The PDK used here is ASAP7 with modified .lib files: the timing, capacitance and power values were changed, while the .lef, .gds and wire RC files are unchanged. All results below are for the modified .lib, and differ from what the original PDK gives.

===== config.mk =====
export PLATFORM = asap7
export DESIGN_NAME = writeback_stage
export DESIGN_NICKNAME = d
export VERILOG_FILES = /design/src/rtl/writeback_stage_pkg.sv /design/src/rtl/writeback_stage_load_extract.sv /design/src/rtl/writeback_stage.sv
export SDC_FILE = /design/constraint.sdc
export NUM_CORES = 1
export LEC_CHECK = 0
export BUFFER_PORTS_ARGS = -buffer_cell BUFx4_ASAP7_75t_R
export CORE_ASPECT_RATIO = 2
export CORE_UTILIZATION = 50
export CORNER = TC
export CTS_CLUSTER_DIAMETER = 40
export CTS_CLUSTER_SIZE = 14
export DETAILED_ROUTE_END_ITERATION = 6
export PLACE_DENSITY = 0.77
export SYNTH_ARGS = -nofsm -noshare
export SYNTH_HDL_FRONTEND = slang
export SYNTH_SLANG_ARGS = --single-unit
export TC_NLDM_LIB_FILES = /design/modified/asap7sc7p5t_AO_RVT_TT_nldm_211120.lib /design/modified/asap7sc7p5t_INVBUF_RVT_TT_nldm_220122.lib /design/modified/asap7sc7p5t_OA_RVT_TT_nldm_211120.lib /design/modified/asap7sc7p5t_SIMPLE_RVT_TT_nldm_211120.lib /design/modified/asap7sc7p5t_SEQ_RVT_TT_nldm_220123.lib

===== constraint.sdc =====
# times in ps, capacitances in fF
create_clock -name clk -period 260 [get_ports clk]
set_input_delay 0 -clock clk [delete_from_list [all_inputs] [get_ports clk]]
set_output_delay 0 -clock clk [all_outputs]
set_load 1 [all_outputs]

===== src/rtl/writeback_stage_pkg.sv =====
// ---------------------------------------------------------------------------
// writeback_stage_pkg
// Shared MIPS32 definitions used by the writeback stage and the load
// extraction helper:
//   - wb_sel_e    : result-source selector encodings (ALU / MEM / LINK)
//   - load_type_e : load width/extension encodings
//   - REG_W       : GPR number width
// ---------------------------------------------------------------------------
package writeback_stage_pkg;

    localparam int REG_W = 5;

    typedef enum logic [1:0] {
        WB_ALU  = 2'b00,
        WB_MEM  = 2'b01,
        WB_LINK = 2'b10,
        WB_RSVD = 2'b11   // behaves as ALU
    } wb_sel_e;

    typedef enum logic [2:0] {
        LD_LW  = 3'b000,
        LD_LH  = 3'b001,
        LD_LHU = 3'b010,
        LD_LB  = 3'b011,
        LD_LBU = 3'b100
    } load_type_e;

endpackage


===== src/rtl/writeback_stage_load_extract.sv =====
// ---------------------------------------------------------------------------
// writeback_stage_load_extract
// Purely combinational big-endian sub-word load extraction (byte 0 is
// bits [31:24]). Also shared with the cache refill path.
// Ports:
//   mem_data  : raw aligned memory word
//   addr_lo   : effective address bits [1:0]
//   load_type : load_type_e encoding
//   data      : extracted, sign/zero-extended value
//   err       : misaligned access or reserved load type
// ---------------------------------------------------------------------------
module writeback_stage_load_extract
    import writeback_stage_pkg::*;
#(
    parameter int DATA_W = 32
) (
    input  logic [DATA_W-1:0] mem_data,
    input  logic [1:0]        addr_lo,
    input  logic [2:0]        load_type,
    output logic [DATA_W-1:0] data,
    output logic              err
);

    logic [7:0]  byte_s;
    logic [15:0] half_s;

    // Select the addressed byte and halfword from the big-endian word.
    always_comb begin
        byte_s = 8'h00;
        case (addr_lo)
            2'b00:   byte_s = mem_data[31:24];
            2'b01:   byte_s = mem_data[23:16];
            2'b10:   byte_s = mem_data[15:8];
            2'b11:   byte_s = mem_data[7:0];
            default: byte_s = 8'h00;
        endcase
        half_s = addr_lo[1] ? mem_data[15:0] : mem_data[31:16];
    end

    // Extend the selected field and flag misaligned or reserved loads.
    always_comb begin
        data = mem_data;
        err  = 1'b0;
        case (load_type)
            LD_LW: begin
                data = mem_data;
                err  = (addr_lo != 2'b00);
            end
            LD_LH: begin
                data = {{(DATA_W-16){half_s[15]}}, half_s};
                err  = addr_lo[0];
            end
            LD_LHU: begin
                data = {{(DATA_W-16){1'b0}}, half_s};
                err  = addr_lo[0];
            end
            LD_LB: begin
                data = {{(DATA_W-8){byte_s[7]}}, byte_s};
                err  = 1'b0;
            end
            LD_LBU: begin
                data = {{(DATA_W-8){1'b0}}, byte_s};
                err  = 1'b0;
            end
            default: begin
                data = mem_data;
                err  = 1'b1;
            end
        endcase
    end

endmodule


===== src/rtl/writeback_stage.sv =====
// ---------------------------------------------------------------------------
// writeback_stage
// MEM/WB pipeline register plus writeback logic of the 5-stage MIPS32 core.
// Drives the register-file write port, the hazard-unit forwarding source and
// a retired-instruction counter.
// Ports:
//   clk, reset (async, active-low)
//   stall         : hold stage contents
//   flush         : load a bubble (wins over stall)
//   in_*          : memory-stage instruction fields
//   reg_write_en  : register-file write enable (never for $0 or on addr_err)
//   wb_dest       : register-file write address (always driven)
//   write_data    : register-file write data
//   fwd_valid     : wb_dest/write_data are a valid forwarding source
//   addr_err      : resident load is misaligned or of reserved type
//   retire_count  : retired-instruction count, wraps modulo 2^CNT_W
// ---------------------------------------------------------------------------
module writeback_stage
    import writeback_stage_pkg::*;
#(
    parameter int DATA_W = 32,
    parameter int CNT_W  = 32
) (
    input  logic              clk,
    input  logic              reset,
    input  logic              stall,
    input  logic              flush,
    input  logic              in_valid,
    input  logic              in_reg_write,
    input  logic [REG_W-1:0]  in_dest,
    input  logic [1:0]        in_wb_sel,
    input  logic [2:0]        in_load_type,
    input  logic [1:0]        in_addr_lo,
    input  logic [DATA_W-1:0] in_alu_result,
    input  logic [DATA_W-1:0] in_mem_data,
    input  logic [DATA_W-1:0] in_pc_plus8,
    output logic              reg_write_en,
    output logic [REG_W-1:0]  wb_dest,
    output logic [DATA_W-1:0] write_data,
    output logic              fwd_valid,
    output logic              addr_err,
    output logic [CNT_W-1:0]  retire_count
);

    logic              valid_r;
    logic              reg_write_r;
    logic [REG_W-1:0]  dest_r;
    logic [1:0]        wb_sel_r;
    logic [2:0]        load_type_r;
    logic [1:0]        addr_lo_r;
    logic [DATA_W-1:0] alu_r;
    logic [DATA_W-1:0] mem_r;
    logic [DATA_W-1:0] pc8_r;
    logic [CNT_W-1:0]  cnt_r;

    logic [DATA_W-1:0] load_data_s;
    logic              load_err_s;
    logic              addr_err_s;
    logic              wr_en_s;
    logic              advance_s;
    logic [DATA_W-1:0] wdata_s;

    writeback_stage_load_extract #(
        .DATA_W (DATA_W)
    ) u_load_extract (
        .mem_data  (mem_r),
        .addr_lo   (addr_lo_r),
        .load_type (load_type_r),
        .data      (load_data_s),
        .err       (load_err_s)
    );

    // Stage register: flush loads a bubble, stall holds, otherwise capture.
    always_ff @(posedge clk or negedge reset) begin
        if (!reset) begin
            valid_r     <= 1'b0;
            reg_write_r <= 1'b0;
            dest_r      <= {REG_W{1'b0}};
            wb_sel_r    <= 2'b00;
            load_type_r <= 3'b000;
            addr_lo_r   <= 2'b00;
            alu_r       <= {DATA_W{1'b0}};
            mem_r       <= {DATA_W{1'b0}};
            pc8_r       <= {DATA_W{1'b0}};
        end else if (flush) begin
            valid_r <= 1'b0;
        end else if (!stall) begin
            valid_r     <= in_valid;
            reg_write_r <= in_reg_write;
            dest_r      <= in_dest;
            wb_sel_r    <= in_wb_sel;
            load_type_r <= in_load_type;
            addr_lo_r   <= in_addr_lo;
            alu_r       <= in_alu_result;
            mem_r       <= in_mem_data;
            pc8_r       <= in_pc_plus8;
        end else begin
            valid_r <= valid_r;
        end
    end

    // The resident entry leaves the stage whenever it is replaced.
    assign advance_s = flush | ~stall;

    // Retire counter: counts valid, error-free entries as they leave.
    always_ff @(posedge clk or negedge reset) begin
        if (!reset) begin
            cnt_r <= {CNT_W{1'b0}};
        end else if (advance_s && valid_r && !addr_err_s) begin
            cnt_r <= cnt_r + {{(CNT_W-1){1'b0}}, 1'b1};
        end else begin
            cnt_r <= cnt_r;
        end
    end

    // Result source selection; the reserved selector falls back to ALU.
    always_comb begin
        wdata_s = alu_r;
        case (wb_sel_r)
            WB_ALU:  wdata_s = alu_r;
            WB_MEM:  wdata_s = load_data_s;
            WB_LINK: wdata_s = pc8_r;
            default: wdata_s = alu_r;
        endcase
    end

    assign addr_err_s = valid_r & (wb_sel_r == WB_MEM) & load_err_s;
    assign wr_en_s    = valid_r & reg_write_r & (dest_r != {REG_W{1'b0}}) & ~addr_err_s;

    assign reg_write_en = wr_en_s;
    assign fwd_valid    = wr_en_s;
    assign wb_dest      = dest_r;
    assign write_data   = wdata_s;
    assign addr_err     = addr_err_s;
    assign retire_count = cnt_r;

endmodule


===== asap7_excerpts/config.mk =====
# Excerpt of asap7/config.mk
# The design's config.mk overrides what is set with ?=.
export DONT_USE_CELLS          = *x1p*_ASAP7* *xp*_ASAP7*
export DONT_USE_CELLS          += SDF* ICG*
export IO_PLACER_H             ?= M4
export IO_PLACER_V             ?= M5
export MIN_ROUTING_LAYER       ?= M2
export MIN_CLK_ROUTING_LAYER   ?= M4
export MAX_ROUTING_LAYER       ?= M7

===== asap7_excerpts/tech.lef =====
# Excerpt of asap7/lef/asap7_tech_1x_201209.lef
LAYER M1
  TYPE ROUTING ;
  DIRECTION VERTICAL ;
  PITCH 0.036 ;
  WIDTH 0.018 ;
END M1
LAYER M2
  TYPE ROUTING ;
  DIRECTION HORIZONTAL ;
  WIDTH 0.018 ;
  PITCH 0.045 0.036 ;
END M2
LAYER M3
  TYPE ROUTING ;
  DIRECTION VERTICAL ;
  PITCH 0.036 ;
  WIDTH 0.018 ;
END M3
LAYER M4
  TYPE ROUTING ;
  DIRECTION HORIZONTAL ;
  PITCH 0.048 ;
  WIDTH 0.024 ;
END M4
LAYER M5
  TYPE ROUTING ;
  DIRECTION VERTICAL ;
  PITCH 0.048 ;
  WIDTH 0.024 ;
END M5
LAYER M6
  TYPE ROUTING ;
  DIRECTION HORIZONTAL ;
  PITCH 0.064 ;
  WIDTH 0.032 ;
END M6
LAYER M7
  TYPE ROUTING ;
  DIRECTION VERTICAL ;
  PITCH 0.064 ;
  WIDTH 0.032 ;
  TYPE ROUTING ;
  DIRECTION VERTICAL ;
END M7
# Excerpt of asap7/lef/asap7sc7p5t_28_R_1x_220121a.lef
SITE asap7sc7p5t
  CLASS CORE ;
  SIZE 0.054 BY 0.270 ;
END asap7sc7p5t

===== asap7_excerpts/setRC.tcl =====
# Excerpt of asap7/setRC.tcl
# kohm/um and fF/um, for estimates until the routed wires are extracted.
set_layer_rc -layer M2 -resistance 4.62311E-02 -capacitance 1.84542E-01
set_layer_rc -layer M3 -resistance 3.63251E-02 -capacitance 1.53955E-01
set_layer_rc -layer M4 -resistance 2.03083E-02 -capacitance 1.89434E-01
set_layer_rc -layer M5 -resistance 1.93005E-02 -capacitance 1.71593E-01
set_layer_rc -layer M6 -resistance 1.18619E-02 -capacitance 1.76146E-01
set_layer_rc -layer M7 -resistance 1.25311E-02 -capacitance 1.47030E-01
set_wire_rc -signal -resistance 3.23151E-02 -capacitance 1.73323E-01
set_wire_rc -clock -resistance 5.13971E-02 -capacitance 1.44549E-01

===== asap7_excerpts/modified/cells.lib =====
/* modified .lib: these are not the original PDK's values */
/* Excerpt of the modified library that the flow read. It holds, for a selection of cell families,
   the type with the most total area after synthesis of the first run. Some cells of the worst setup
   path after layout of the first run are included. Some of that path's arcs have their delay table,
   with only the index points near the path's slews and loads. Where several tables fit an arc's
   edges, the slowest sets its delay; tables that set no delay on this path are left out. Further
   tables are examples, with their first few index points only. All files have the units and
   conditions of the first. Other cells, attributes and tables are omitted. */
/* /design/modified/asap7sc7p5t_AO_RVT_TT_nldm_211120.lib (modified) */
library (asap7sc7p5t_AO_RVT_TT_nldm_211120) {
  delay_model : table_lookup;
  capacitive_load_unit (1,ff);
  leakage_power_unit : "1pW";
  time_unit : "1ps";
  voltage_unit : "1V";
  nom_voltage : 0.7;
  lu_table_template (delay_template_7x7_x1) {
    variable_1 : input_net_transition;
    variable_2 : total_output_net_capacitance;
  }
  power_lut_template (power_template_7x7_x1) {
    variable_1 : input_transition_time;
    variable_2 : total_output_net_capacitance;
  }
  cell (AO21x1_ASAP7_75t_R) {
    area : 0.08748;
    leakage_power () {
      value : 178.36;
    }
    pin (Y) {
      direction : output;
      function : "(A1 * A2) + (B)";
      max_capacitance : 46.08;
      timing () {
        related_pin : "B";
        timing_sense : positive_unate;
        timing_type : combinational;
        when : "(!A1 * A2)";
        cell_fall (delay_template_7x7_x1) {
          index_1 ("5, 10");
          index_2 ("0.72, 1.44, 2.88, 5.76");
          values ( \
            "16.8561, 19.3276, 23.5936, 31.4279", \
            "17.8673, 20.339, 24.6025, 32.4414" \
          );
        }
      }
      internal_power () {
        related_pin : "B";
        when : "(!A1 * !A2)";
        rise_power (power_template_7x7_x1) {
          index_1 ("5, 10, 20");
          index_2 ("0.72, 1.44, 2.88");
          values ( \
            "0.113201, 0.117741, 0.121458", \
            "0.108541, 0.112825, 0.116679", \
            "0.103976, 0.107587, 0.11245" \
          );
        }
      }
    }
    pin (A1) {
      direction : input;
      capacitance : 0.428139;
    }
    pin (A2) {
      direction : input;
      capacitance : 0.438915;
    }
    pin (B) {
      direction : input;
      capacitance : 0.439467;
    }
  }
  cell (AOI211x1_ASAP7_75t_R) {
    area : 0.17496;
    pin (Y) {
      direction : output;
      function : "(!A1 * !B * !C) + (!A2 * !B * !C)";
      max_capacitance : 46.08;
      timing () {
        related_pin : "A1";
        timing_sense : negative_unate;
        timing_type : combinational;
        cell_rise (delay_template_7x7_x1) {
          index_1 ("5, 10, 20");
          index_2 ("0.72, 1.44, 2.88");
          values ( \
            "10.7609, 14.1599, 20.9202", \
            "11.8164, 15.2245, 21.9968", \
            "13.5719, 17.0213, 23.8014" \
          );
        }
      }
    }
    pin (A1) {
      direction : input;
      capacitance : 0.632441;
    }
    pin (A2) {
      direction : input;
      capacitance : 0.696895;
    }
    pin (B) {
      direction : input;
      capacitance : 0.678117;
    }
    pin (C) {
      direction : input;
      capacitance : 0.742426;
    }
  }
}
/* /design/modified/asap7sc7p5t_INVBUF_RVT_TT_nldm_220122.lib (modified) */
library (asap7sc7p5t_INVBUF_RVT_TT_nldm_211120) {
  lu_table_template (delay_template_7x7_x1) {
    variable_1 : input_net_transition;
    variable_2 : total_output_net_capacitance;
  }
  cell (BUFx2_ASAP7_75t_R) {
    area : 0.0729;
    leakage_power () {
      value : 279.673;
    }
    pin (Y) {
      direction : output;
      function : "A";
      max_capacitance : 92.16;
    }
    pin (A) {
      direction : input;
      capacitance : 0.390024;
    }
  }
  cell (BUFx6f_ASAP7_75t_R) {
    area : 0.1458;
    pin (Y) {
      direction : output;
      function : "A";
      max_capacitance : 184.32;
      timing () {
        related_pin : "A";
        timing_sense : positive_unate;
        timing_type : combinational;
        cell_fall (delay_template_7x7_x1) {
          index_1 ("20, 40, 80");
          index_2 ("2.88, 5.76");
          values ( \
            "25.2999, 27.9399", \
            "32.4557, 35.2267", \
            "42.3384, 45.3548" \
          );
        }
      }
    }
    pin (A) {
      direction : input;
      capacitance : 0.878095;
    }
  }
  cell (INVx1_ASAP7_75t_R) {
    area : 0.04374;
    leakage_power () {
      value : 91.5743;
    }
    pin (Y) {
      direction : output;
      function : "!A";
      max_capacitance : 46.08;
      timing () {
        related_pin : "A";
        timing_sense : negative_unate;
        timing_type : combinational;
        cell_rise (delay_template_7x7_x1) {
          index_1 ("5, 10");
          index_2 ("0.72, 1.44");
          values ( \
            "5.59479, 7.97141", \
            "7.04648, 9.40888" \
          );
        }
      }
    }
    pin (A) {
      direction : input;
      capacitance : 0.458747;
    }
  }
}
/* /design/modified/asap7sc7p5t_OA_RVT_TT_nldm_211120.lib (modified) */
library (asap7sc7p5t_OA_RVT_TT_nldm_211120) {
  lu_table_template (delay_template_7x7_x1) {
    variable_1 : input_net_transition;
    variable_2 : total_output_net_capacitance;
  }
  cell (OA21x2_ASAP7_75t_R) {
    area : 0.10206;
    leakage_power () {
      value : 232.947;
    }
    pin (Y) {
      direction : output;
      function : "(A1 * B) + (A2 * B)";
      max_capacitance : 92.16;
      timing () {
        related_pin : "B";
        timing_sense : positive_unate;
        timing_type : combinational;
        when : "(A1 * !A2)";
        cell_rise (delay_template_7x7_x1) {
          index_1 ("20, 40");
          index_2 ("2.88, 5.76");
          values ( \
            "27.4574, 33.5197", \
            "31.3594, 37.4748" \
          );
        }
      }
    }
    pin (A1) {
      direction : input;
      capacitance : 0.493669;
    }
    pin (A2) {
      direction : input;
      capacitance : 0.520553;
    }
    pin (B) {
      direction : input;
      capacitance : 0.509662;
    }
  }
}
/* /design/modified/asap7sc7p5t_SIMPLE_RVT_TT_nldm_211120.lib (modified) */
library (asap7sc7p5t_SIMPLE_RVT_TT_nldm_211120) {
  lu_table_template (delay_template_7x7_x1) {
    variable_1 : input_net_transition;
    variable_2 : total_output_net_capacitance;
  }
  power_lut_template (power_template_7x7_x1) {
    variable_1 : input_transition_time;
    variable_2 : total_output_net_capacitance;
  }
  cell (AND2x2_ASAP7_75t_R) {
    area : 0.08748;
    leakage_power () {
      value : 238.16;
    }
    pin (Y) {
      direction : output;
      function : "(A * B)";
      max_capacitance : 92.16;
    }
    pin (A) {
      direction : input;
      capacitance : 0.328662;
    }
    pin (B) {
      direction : input;
      capacitance : 0.357899;
    }
  }
  cell (AND2x4_ASAP7_75t_R) {
    area : 0.1458;
    pin (Y) {
      direction : output;
      function : "(A * B)";
      max_capacitance : 184.32;
      timing () {
        related_pin : "B";
        timing_sense : positive_unate;
        timing_type : combinational;
        cell_fall (delay_template_7x7_x1) {
          index_1 ("5, 10, 20");
          index_2 ("2.88, 5.76, 11.52");
          values ( \
            "11.7224, 13.6628, 17.0365", \
            "12.77, 14.7318, 18.0999", \
            "15.0946, 17.0522, 20.3263" \
          );
        }
      }
    }
    pin (A) {
      direction : input;
      capacitance : 0.695518;
    }
    pin (B) {
      direction : input;
      capacitance : 0.670764;
    }
  }
  cell (NAND2x1_ASAP7_75t_R) {
    area : 0.08748;
    leakage_power () {
      value : 125.905;
    }
    pin (Y) {
      direction : output;
      function : "(!A) + (!B)";
      max_capacitance : 46.08;
      timing () {
        related_pin : "B";
        timing_sense : negative_unate;
        timing_type : combinational;
        cell_rise (delay_template_7x7_x1) {
          index_1 ("20, 40, 80");
          index_2 ("0.72, 1.44");
          values ( \
            "10.9129, 13.7595", \
            "14.5762, 18.4601", \
            "19.8052, 25.1711" \
          );
        }
      }
    }
    pin (A) {
      direction : input;
      capacitance : 0.950576;
    }
    pin (B) {
      direction : input;
      capacitance : 0.950718;
    }
  }
  cell (NOR2x1_ASAP7_75t_R) {
    area : 0.08748;
    leakage_power () {
      value : 113.247;
    }
    pin (Y) {
      direction : output;
      function : "(!A * !B)";
      max_capacitance : 46.08;
      timing () {
        related_pin : "A";
        timing_sense : negative_unate;
        timing_type : combinational;
        cell_rise (delay_template_7x7_x1) {
          index_1 ("5, 10, 20");
          index_2 ("0.72, 1.44");
          values ( \
            "10.8255, 14.098", \
            "12.5793, 15.8777", \
            "15.3639, 19.0341" \
          );
        }
      }
      internal_power () {
        related_pin : "B";
        rise_power (power_template_7x7_x1) {
          index_1 ("5, 10");
          index_2 ("0.72, 1.44");
          values ( \
            "0.246327, 0.251155", \
            "0.238518, 0.245946" \
          );
        }
      }
    }
    pin (A) {
      direction : input;
      capacitance : 0.75102;
    }
    pin (B) {
      direction : input;
      capacitance : 0.762885;
    }
  }
  cell (OR3x1_ASAP7_75t_R) {
    area : 0.08748;
    leakage_power () {
      value : 222.27;
    }
    pin (Y) {
      direction : output;
      function : "(A) + (B) + (C)";
      max_capacitance : 46.08;
      timing () {
        related_pin : "A";
        timing_sense : positive_unate;
        timing_type : combinational;
        cell_rise (delay_template_7x7_x1) {
          index_1 ("5, 10, 20");
          index_2 ("0.72, 1.44");
          values ( \
            "11.0429, 13.5829", \
            "12.4337, 14.969", \
            "14.82, 17.3614" \
          );
        }
      }
    }
    pin (A) {
      direction : input;
      capacitance : 0.550103;
    }
    pin (B) {
      direction : input;
      capacitance : 0.514348;
    }
    pin (C) {
      direction : input;
      capacitance : 0.514614;
    }
  }
  cell (TIEHIx1_ASAP7_75t_R) {
    area : 0.04374;
    leakage_power () {
      value : 1.83258;
    }
    pin (H) {
      direction : output;
      function : "1";
    }
  }
  cell (XNOR2x2_ASAP7_75t_R) {
    area : 0.16038;
    leakage_power () {
      value : 354.805;
    }
    pin (Y) {
      direction : output;
      function : "(A * B) + (!A * !B)";
      max_capacitance : 92.16;
      timing () {
        related_pin : "A";
        timing_sense : positive_unate;
        timing_type : combinational;
        when : "B";
        cell_rise (delay_template_7x7_x1) {
          index_1 ("5, 10");
          index_2 ("1.44, 2.88");
          values ( \
            "21.0035, 24.5481", \
            "22.1109, 25.655" \
          );
        }
      }
    }
    pin (A) {
      direction : input;
      capacitance : 0.81703;
    }
    pin (B) {
      direction : input;
      capacitance : 0.789892;
    }
  }
}
/* /design/modified/asap7sc7p5t_SEQ_RVT_TT_nldm_220123.lib (modified) */
library (asap7sc7p5t_SEQ_RVT_TT_nldm_220123) {
  lu_table_template (delay_template_7x7) {
    variable_1 : input_net_transition;
    variable_2 : total_output_net_capacitance;
  }
  power_lut_template (passive_power_template_7x1) {
    variable_1 : input_transition_time;
  }
  cell (DFFASRHQNx1_ASAP7_75t_R) {
    area : 0.37908;
    leakage_power () {
      value : 360.694;
    }
    pin (QN) {
      direction : output;
      function : "IQN";
      max_capacitance : 46.08;
      timing () {
        related_pin : "CLK";
        timing_sense : non_unate;
        timing_type : rising_edge;
        cell_fall (delay_template_7x7) {
          index_1 ("5, 10, 20");
          index_2 ("1.44, 2.88, 5.76");
          values ( \
            "37.7865, 43.6905, 52.4194", \
            "38.9076, 44.8145, 53.5434", \
            "41.091, 46.999, 55.7295" \
          );
        }
      }
    }
    pin (CLK) {
      direction : input;
      capacitance : 0.45827;
      internal_power () {
        when : "(!D * !RESETN * !SETN * !QN)";
        rise_power (passive_power_template_7x1) {
          index_1 ("5, 10");
          values ( \
            "0.256333, 0.253544" \
          );
        }
      }
    }
    pin (D) {
      direction : input;
      capacitance : 0.556062;
    }
    pin (RESETN) {
      direction : input;
      capacitance : 0.732392;
    }
    pin (SETN) {
      direction : input;
      capacitance : 1.06866;
    }
    ff (IQN,IQNN) {
      clear : "!SETN";
      clocked_on : "CLK";
      next_state : "!D";
      preset : "!RESETN";
    }
  }
}

The following results are with the modified .lib, not the original.
==> Use of the excerpt's cells after synthesis of the first run <==
{ "synth_cell_usage": {"columns": ["cell_type", "n", "total_area_um2"], "rows": [
  ["DFFASRHQNx1", 142, 53.829],
  ["AO21x1", 129, 11.285],
  ["NOR2x1", 126, 11.022],
  ["OA21x2", 43, 4.389],
  ["BUFx2", 43, 3.135],
  ["INVx1", 55, 2.406],
  ["AND2x2", 27, 2.362],
  ["XNOR2x2", 14, 2.245],
  ["NAND2x1", 23, 2.012],
  ["OR3x1", 15, 1.312],
  ["AOI211x1", 1, 0.175],
  ["TIEHIx1", 1, 0.044],
  ["types not in the excerpt (21)", 133, 16.082],
  ["all cells", 752, 110.298]
]} }

==> Slew, load and delay along the final worst setup path of the first run <==
Extracted parasitics: loads include the wires, and delays are computed at the effective capacitance, not at the whole load.
{ "layout_path_start": {"path_type": "reg-to-output", "launch_clk_at_ps": 94.2} }
{ "layout_path_arcs": {"columns": ["cell_type", "pins", "edges", "input_wire_delay_ps", "input_transition_ps", "load_cap_fF", "cell_delay_ps"], "rows": [
  ["DFFASRHQNx1", "CLK to QN", "rise to fall", 0.0, 17.4, 3.58, 48.3],
  ["BUFx6f", "A to Y", "fall to fall", 0.4, 28.7, 4.66, 29.9],
  ["AND2x4", "B to Y", "fall to fall", 0.7, 13.1, 0.78, 12.1],
  ["AO21x1", "B to Y", "fall to fall", 0.1, 4.5, 1.99, 20.8],
  ["AOI211x1", "A1 to Y", "fall to rise", 0.2, 15.4, 2.00, 18.8],
  ["OA21x2", "B to Y", "rise to rise", 0.2, 30.9, 5.69, 35.0],
  ["NAND2x2", "A to Y", "rise to fall", 0.9, 30.1, 10.81, 21.2],
  ["NAND2x1", "B to Y", "fall to rise", 2.5, 37.1, 1.40, 17.5],
  ["BUFx6f", "A to Y", "rise to rise", 0.2, 18.9, 1.42, 21.6]
]} }
{ "layout_path_end": {"arrival_ps": 324.6, "t_required_ps": 260.0, "setup_slack_ps": -64.6} }

The following results are with the modified .lib, not the original.
==> results.yml, run 1 <==
status:
  outcome: "finished, violations left"
  violations: "setup timing"
sta:
  max-slew-margin-rel_pct: 49.4
  skew_ps: 5.95
  period_needed_ps: 325
  finalCritPeriodShare_pct: 125
  setup_tns_ps: -2060
  slew_violations: 0
  clock.fmax_ghz: 3.08
  setup_viol: 49
  timing.final.ws_setup_ps: -64.6
  grt_setup_unrepaired: "yes"
  finalHoldViolCount: 0
  worst_slew_pin_slew_ps: 162
critical_path:
  critPathTopFamily: "compound AO/OA/AOI/OAI gates"
  critical_path.max_stage_delay_ps: 48
  startpoint_type: "flip-flop"
  path_max_fanout: 8
  rr_startpoint: "load_type_r[0]$_DFFE_PN0P_"
  ff2ff_setup_slack_ps: -23
  required_ps: 260
  cp_slowest_cell: "DFFASRHQNx1"
  critPathBufInv: 2
  worst-setup-path-type: "flip-flop to output port"
  crit_arrival_ps: 325
  path_cells: "BUFx6f > AND2x4 > AO21x1 > AOI211x1 > OA21x2 > NAND2x2 > NAND2x1 > BUFx6f"
  worst-r2r-cell-count: 9
  r2r-end: "retire_count[31]$_DFFE_PN0P_"
  crit_top_cell: "BUFx6f"
  endpoint_kind: "output port"
worst_hold_path:
  hold_path_depth: 6
  worstHoldStart: "stall"
  min_to: "retire_count[13]$_DFFE_PN0P_"
  min_path_type: "input port to flip-flop"
pwr:
  ir_worst_vdd_mv: 10.5
  finalPower_mw: 2.44
  p_per_area_nw_per_um2: 13300
  power_leakage_nw: 252
final_layout:
  area_growth_pct: 65.9
  fin_util_pct: 84.0
  finalNonFillerCells: 1716
  multi_input_area_um2: 51.3
  drive_gt1_share_pct: 53.5
  fillers: 792
  regArea_um2: 53.8
  fin_nets: 1663
  antennaDiodeCount: 0
cts:
  clkLatencyLatePin_ps: 95
  cts.sink_count: 142
  cts_buffers: 17
  clockBufferDepth: 2
  root_buffer: "BUFx4"
  cts_tree: "done"
  ctsHtreeMaxLevel: 4
  clk_pin_slew_ps: 17
global_route:
  first_global_vias: 9356
  grt_remaining_overflow: 0
  grt_pass1_wl_mm: 4.83
  grt_max_degree: 82
  grt_use_total_pct: 13.6
logic_synthesis:
  synth_top_cell_area_share_pct: 48.8
  ys_types: 33
  syn-cell-area_um2: 110
  synth_area_leaders: "DFFASRHQNx1 49%, AO21x1 10%, NOR2x1 10%"
  synth_area_per_cell_um2: 0.147
  syn_inst: 752
  synth_seq_area_share_pct: 48.8
  yosysTopAreaCell: "DFFASRHQNx1"
  synth-seq-cells: 142
  synth_warnings: 1
floorplan:
  start_util_pct: 50.6
  die-area_um2: 288
  core-area_um2: 218
  die_w_um: 12.5
  num_rows: 77
  die_y_um: 23.0
  ioPinCount: 186
route:
  post-route-drc-count: 0
  routedWlPerCell_um: 2.18
  vias: 11107
  ant_nets: 0
  drt-initial-drc-count: 273
  finalWirelength_mm: 3.74
  vias_per_cell: 6.47
  drtPass1Iterations: 4
placed_design:
  gp_congestion: 0.569
  place_hpwl_mm: 2.10
  io_buffers: 185
  placed_cells: 1208
flow_run:
  cap_viol_max_count: 0
Yosys cell counts (all sizes together):
library cell  instances
NOR2                128
AND5                  2
OR4                   9
AOI21                19
DFFASRHQN           142
OR5                   5
OR2                  10
NAND3                 1
AO22                  6
AND3                  8
AO21                129
AO221                16
AOI211                1
AND4                  3
NOR3                  1
NAND2                24
XNOR2                15
INV                  55
AOI22                10
AOI221                3
BUF                  50
OA211                 6
OAI21                19
OAI22                 3
XOR2                  1
AND2                 27
TIEHI                 1
OA21                 43
OR3                  15
per-layer routing:
layer / wire, µm / vias to the layer above / share of wire [%] / track usage (%)
M1: - / 4002 / - / -
M2: 995 / 5954 / 27 / 25.7
M3: 2110 / 978 / 56 / 30.9
M4: 400 / 171 / 11 / 3.62
M5: 235 / 2 / 6.3 / 5.60
M6: 2 / 0 / 0.053 / 0
M7: 0 / - / 0 / 0
tightest hold or removal path: stages:
cell and delay (ps):
BUFx2 17, BUFx4 32, AO21x1 20, AOI221x1 19, AND2x2 18, AOI21x1 6
timing repair:
action                     in CTS  in global routing
pin swaps                      47                 36
hold endpoints to repair      162                159
setup buffers                  16                  7
hold buffers                  253                198
setup endpoints to repair      36                 51
cloned                          3                  0
resized for setup              83                 10
stage by stage:
stage | setup slack, ps | hold WS (ps) | instance area, µm²
CTS | -61.4 | -64.2 | 167
global placement | 5.12 | 35.8 | 140
floorplan | 25.5 | -13.8 | 116
global route | -76.7 | 6.13 | 183
detailed placement | -0.0646 | 35.9 | 140
finish | -64.6 | 11.6 | 183
cell type report:
class | instances | share of cell area, %
tap | 154 | 2.45
clock buffer | 17 | 1.84
multi-input combinational | 506 | 28.0
inverter | 55 | 1.33
clock inverter | 15 | 0.510
timing repair buffer | 685 | 33.0
tie | 142 | 3.39
sequential | 142 | 29.4
report_power, final:
group          internal, mW  switching, mW
Sequential            0.605         0.0802
Clock                 0.398          0.242
Combinational         0.764          0.352
Total                  1.77          0.674
worst max path at each step:
stage                                           start                            to  cells past startpoint
after CTS                  load_type_r[1]$_DFFE_PN0P_                 write_data[6]                      7
after floorplan           retire_count[3]$_DFFE_PN0P_  retire_count[19]$_DFFE_PN0P_                      5
after global placement     load_type_r[0]$_DFFE_PN0P_  retire_count[24]$_DFFE_PN0P_                      7
after detailed placement   load_type_r[0]$_DFFE_PN0P_  retire_count[24]$_DFFE_PN0P_                      7
final                        addr_lo_r[1]$_DFFE_PN0P_                write_data[20]                      8
after global routing         addr_lo_r[1]$_DFFE_PN0P_                write_data[16]                      8
sequential cells by signal (all words and copies together) (netlist names):
register	cells
alu_r	32
load_type_r	3
wb_sel_r	2
wb_dest	5
pc8_r	32
mem_r	32
retire_count	32
reg_write_r	1
valid_r	1
addr_lo_r	2
cells in the final DEF (no fill, tap or decap), types with 6 or more instances in the layout:
| cell type | synthesis | layout |
|---|---|---|
| BUFx2 | 43 | 451 |
| BUFx4 | 0 | 150 |
| DFFASRHQNx1 | 142 | 142 |
| TIEHIx1 | 1 | 142 |
| AO21x1 | 129 | 126 |
| NOR2x1 | 126 | 123 |
| BUFx6f | 0 | 83 |
| INVx1 | 55 | 59 |
| OA21x2 | 43 | 44 |
| AND2x2 | 27 | 26 |
| NAND2x1 | 23 | 21 |
| OAI21x1 | 19 | 19 |
| AOI21x1 | 19 | 19 |
| BUFx10 | 0 | 16 |
| AO221x1 | 16 | 15 |
| XNOR2x2 | 14 | 14 |
| OR3x1 | 15 | 14 |
| OR2x2 | 10 | 10 |
| AOI22x1 | 10 | 10 |
| OR4x1 | 9 | 9 |
| AND3x1 | 8 | 7 |
| OA211x2 | 6 | 6 |
| INVx3 | 0 | 6 |
logic make-up after synthesis:
logic type	count (synthesis)	synth area share, %
XOR/XNOR	16	2.34
AO/OA/AOI/OAI	255	24.1
other	1	0.0397
flip-flops	142	48.8
AND/OR/NAND/NOR	233	19.1
buffers and inverters	105	5.58
Note: power is estimated with default switching activity, not from simulation.
==> run 2: changes to the inputs <==
PLACE_DENSITY = 0.75   (was 0.77)
The following results are with the modified .lib, not the original.
==> results.yml, run 2 (synthesized netlist as in run 1, its figures left out) <==
critical_path:
  path_max_fanout: 5
  critPathTopFamily: "flip-flops"
  endpoint_kind: "output port"
  required_ps: 260
  startpoint_type: "flip-flop"
  path_cells: "BUFx6f > XOR2x2 > NAND2x1 > OA21x2 > NOR2x1 > OR3x1 > OA21x2 > BUFx6f"
  worst-setup-path-type: "flip-flop to output port"
  crit_arrival_ps: 323
  ff2ff_setup_slack_ps: -10
  cp_slowest_cell: "DFFASRHQNx1"
  critPathBufInv: 2
  critical_path.max_stage_delay_ps: 52
sta:
  setup_viol: 38
  period_needed_ps: 323
  max-slew-margin-rel_pct: 39.1
  finalHoldViolCount: 0
  timing.final.ws_setup_ps: -62.7
  slew_violations: 0
  skew_ps: 6.57
  holdWs_ps: 3.31
  finalCritPeriodShare_pct: 124
  clock.fmax_ghz: 3.10
  grt_setup_unrepaired: "yes"
  worst_slew_pin_slew_ps: 195
floorplan:
  num_rows: 77
  ioPinCount: 186
  die-area_um2: 288
  core-area_um2: 218
  die_w_um: 12.5
  die_y_um: 23.0
  start_util_pct: 50.6
flow_run:
  cap_viol_max_count: 0
final_layout:
  area_growth_pct: 65.2
  final_cell_mix: "449 x BUFx2, 150 x BUFx4, 142 x DFFASRHQNx1, 142 x TIEHIx1, 127 x AO21x1"
  fin_nets: 1657
  drive_gt1_share_pct: 53.2
  antennaDiodeCount: 0
  final_common_cell: "BUFx2"
  final_area_um2: 182
global_route:
  grt_remaining_overflow: 0
  grt_pass1_wl_mm: 4.80
  grt_max_degree: 69
  first_global_vias: 9615
  grt_use_total_pct: 13.4
route:
  finalWirelength_mm: 3.70
  vias_per_cell: 6.38
  vias: 10900
  ant_nets: 0
  post-route-drc-count: 0
  routedWlPerCell_um: 2.16
  drt-initial-drc-count: 178
  drtPass1Iterations: 4
placed_design:
  place_hpwl_mm: 2.11
  io_buffers: 185
  post-place-ws_ps: 11.2
  postPlaceCellArea_um2: 140
  gp_congestion: 0.584
status:
  violations: "setup timing"
  outcome: "finished, violations left"
worst_hold_path:
  min_path_type: "input port to flip-flop"
cts:
  cts_tree: "done"
  clockBufferDepth: 2
  root_buffer: "BUFx4"
  cts_buffers: 17
  clk_pin_slew_ps: 18
  clkLatencyLatePin_ps: 96
  ctsHtreeMaxLevel: 4
  cts.sink_count: 142
pwr:
  ir_worst_vdd_mv: 8.43
  p_per_area_nw_per_um2: 13300
  finalPower_mw: 2.43
  power_leakage_nw: 250
run 2: area by class of cell:
type / count / area [µm²]
Timing Repair Buffer: 679 / 59.7
Sequential cell: 142 / 53.8
Multi-Input combinational cell: 506 / 51.3
Fill cell: 812 / 35.6
Tie cell: 142 / 6.21
Tap cell: 154 / 4.49
Clock buffer: 17 / 3.37
Inverter: 55 / 2.43
Clock inverter: 14 / 0.904
run 2: worst paths after layout:
| kind | startpoint | endpoint | cells after the start |
|---|---|---|---|
| min in group asynchronous | reset | reg_write_r$_DFFE_PN0P_ | 5 |
| max reg2reg | load_type_r[0]$_DFFE_PN0P_ | retire_count[31]$_DFFE_PN0P_ | 9 |
| max | load_type_r[0]$_DFFE_PN0P_ | write_data[9] | 8 |
| max in group asynchronous | reset | alu_r[16]$_DFFE_PN0P_ | 6 |
| min reg2reg | retire_count[29]$_DFFE_PN0P_ | retire_count[29]$_DFFE_PN0P_ | 1 |
| min | in_dest[4] | wb_dest[4]$_DFFE_PN0P_ | 5 |
run 2: worst min-delay path: cells and delay by family:
family,cells,cell delay (ps)
AO/OA/AOI/OAI,1,16
buffers and inverters,4,92
run 2: through the flow:
stage | utilization [%] | setup TNS, ps | cells
final | 83.7 | -1838 | 1709
after detailed placement | 64.4 | 0 | 1210
after global routing | 83.7 | -2262 | 1709
after floorplan | - | 0 | 893
after CTS | 76.7 | -1720 | 1512
after global placement | 64.4 | 0 | 1210
run 2: timing repair:
action,CTS,global route
setup endpoints to repair,35,35
setup buffers,14,3
gates resized for setup,76,15
gates cloned,3,0
hold endpoints to repair,233,111
hold buffers,254,194
pin swaps,56,38
run 2: where the power goes:
part	switching [mW]	internal, mW
Combinational	0.348	0.758
Clock	0.238	0.397
Sequential	0.0819	0.605
run 2: routing by layer:
| layer | wire [µm] | share of wire, % | vias up | track usage, % |
|---|---|---|---|---|
| M1 | - | - | 3989 | - |
| M7 | 6 | 0.16 | - | 0.291 |
| M6 | 0 | 0 | 2 | 0 |
| M3 | 2160 | 58 | 927 | 31.6 |
| M5 | 217 | 5.9 | 2 | 5.00 |
| M4 | 341 | 9.2 | 174 | 3.65 |
| M2 | 975 | 26 | 5806 | 23.9 |
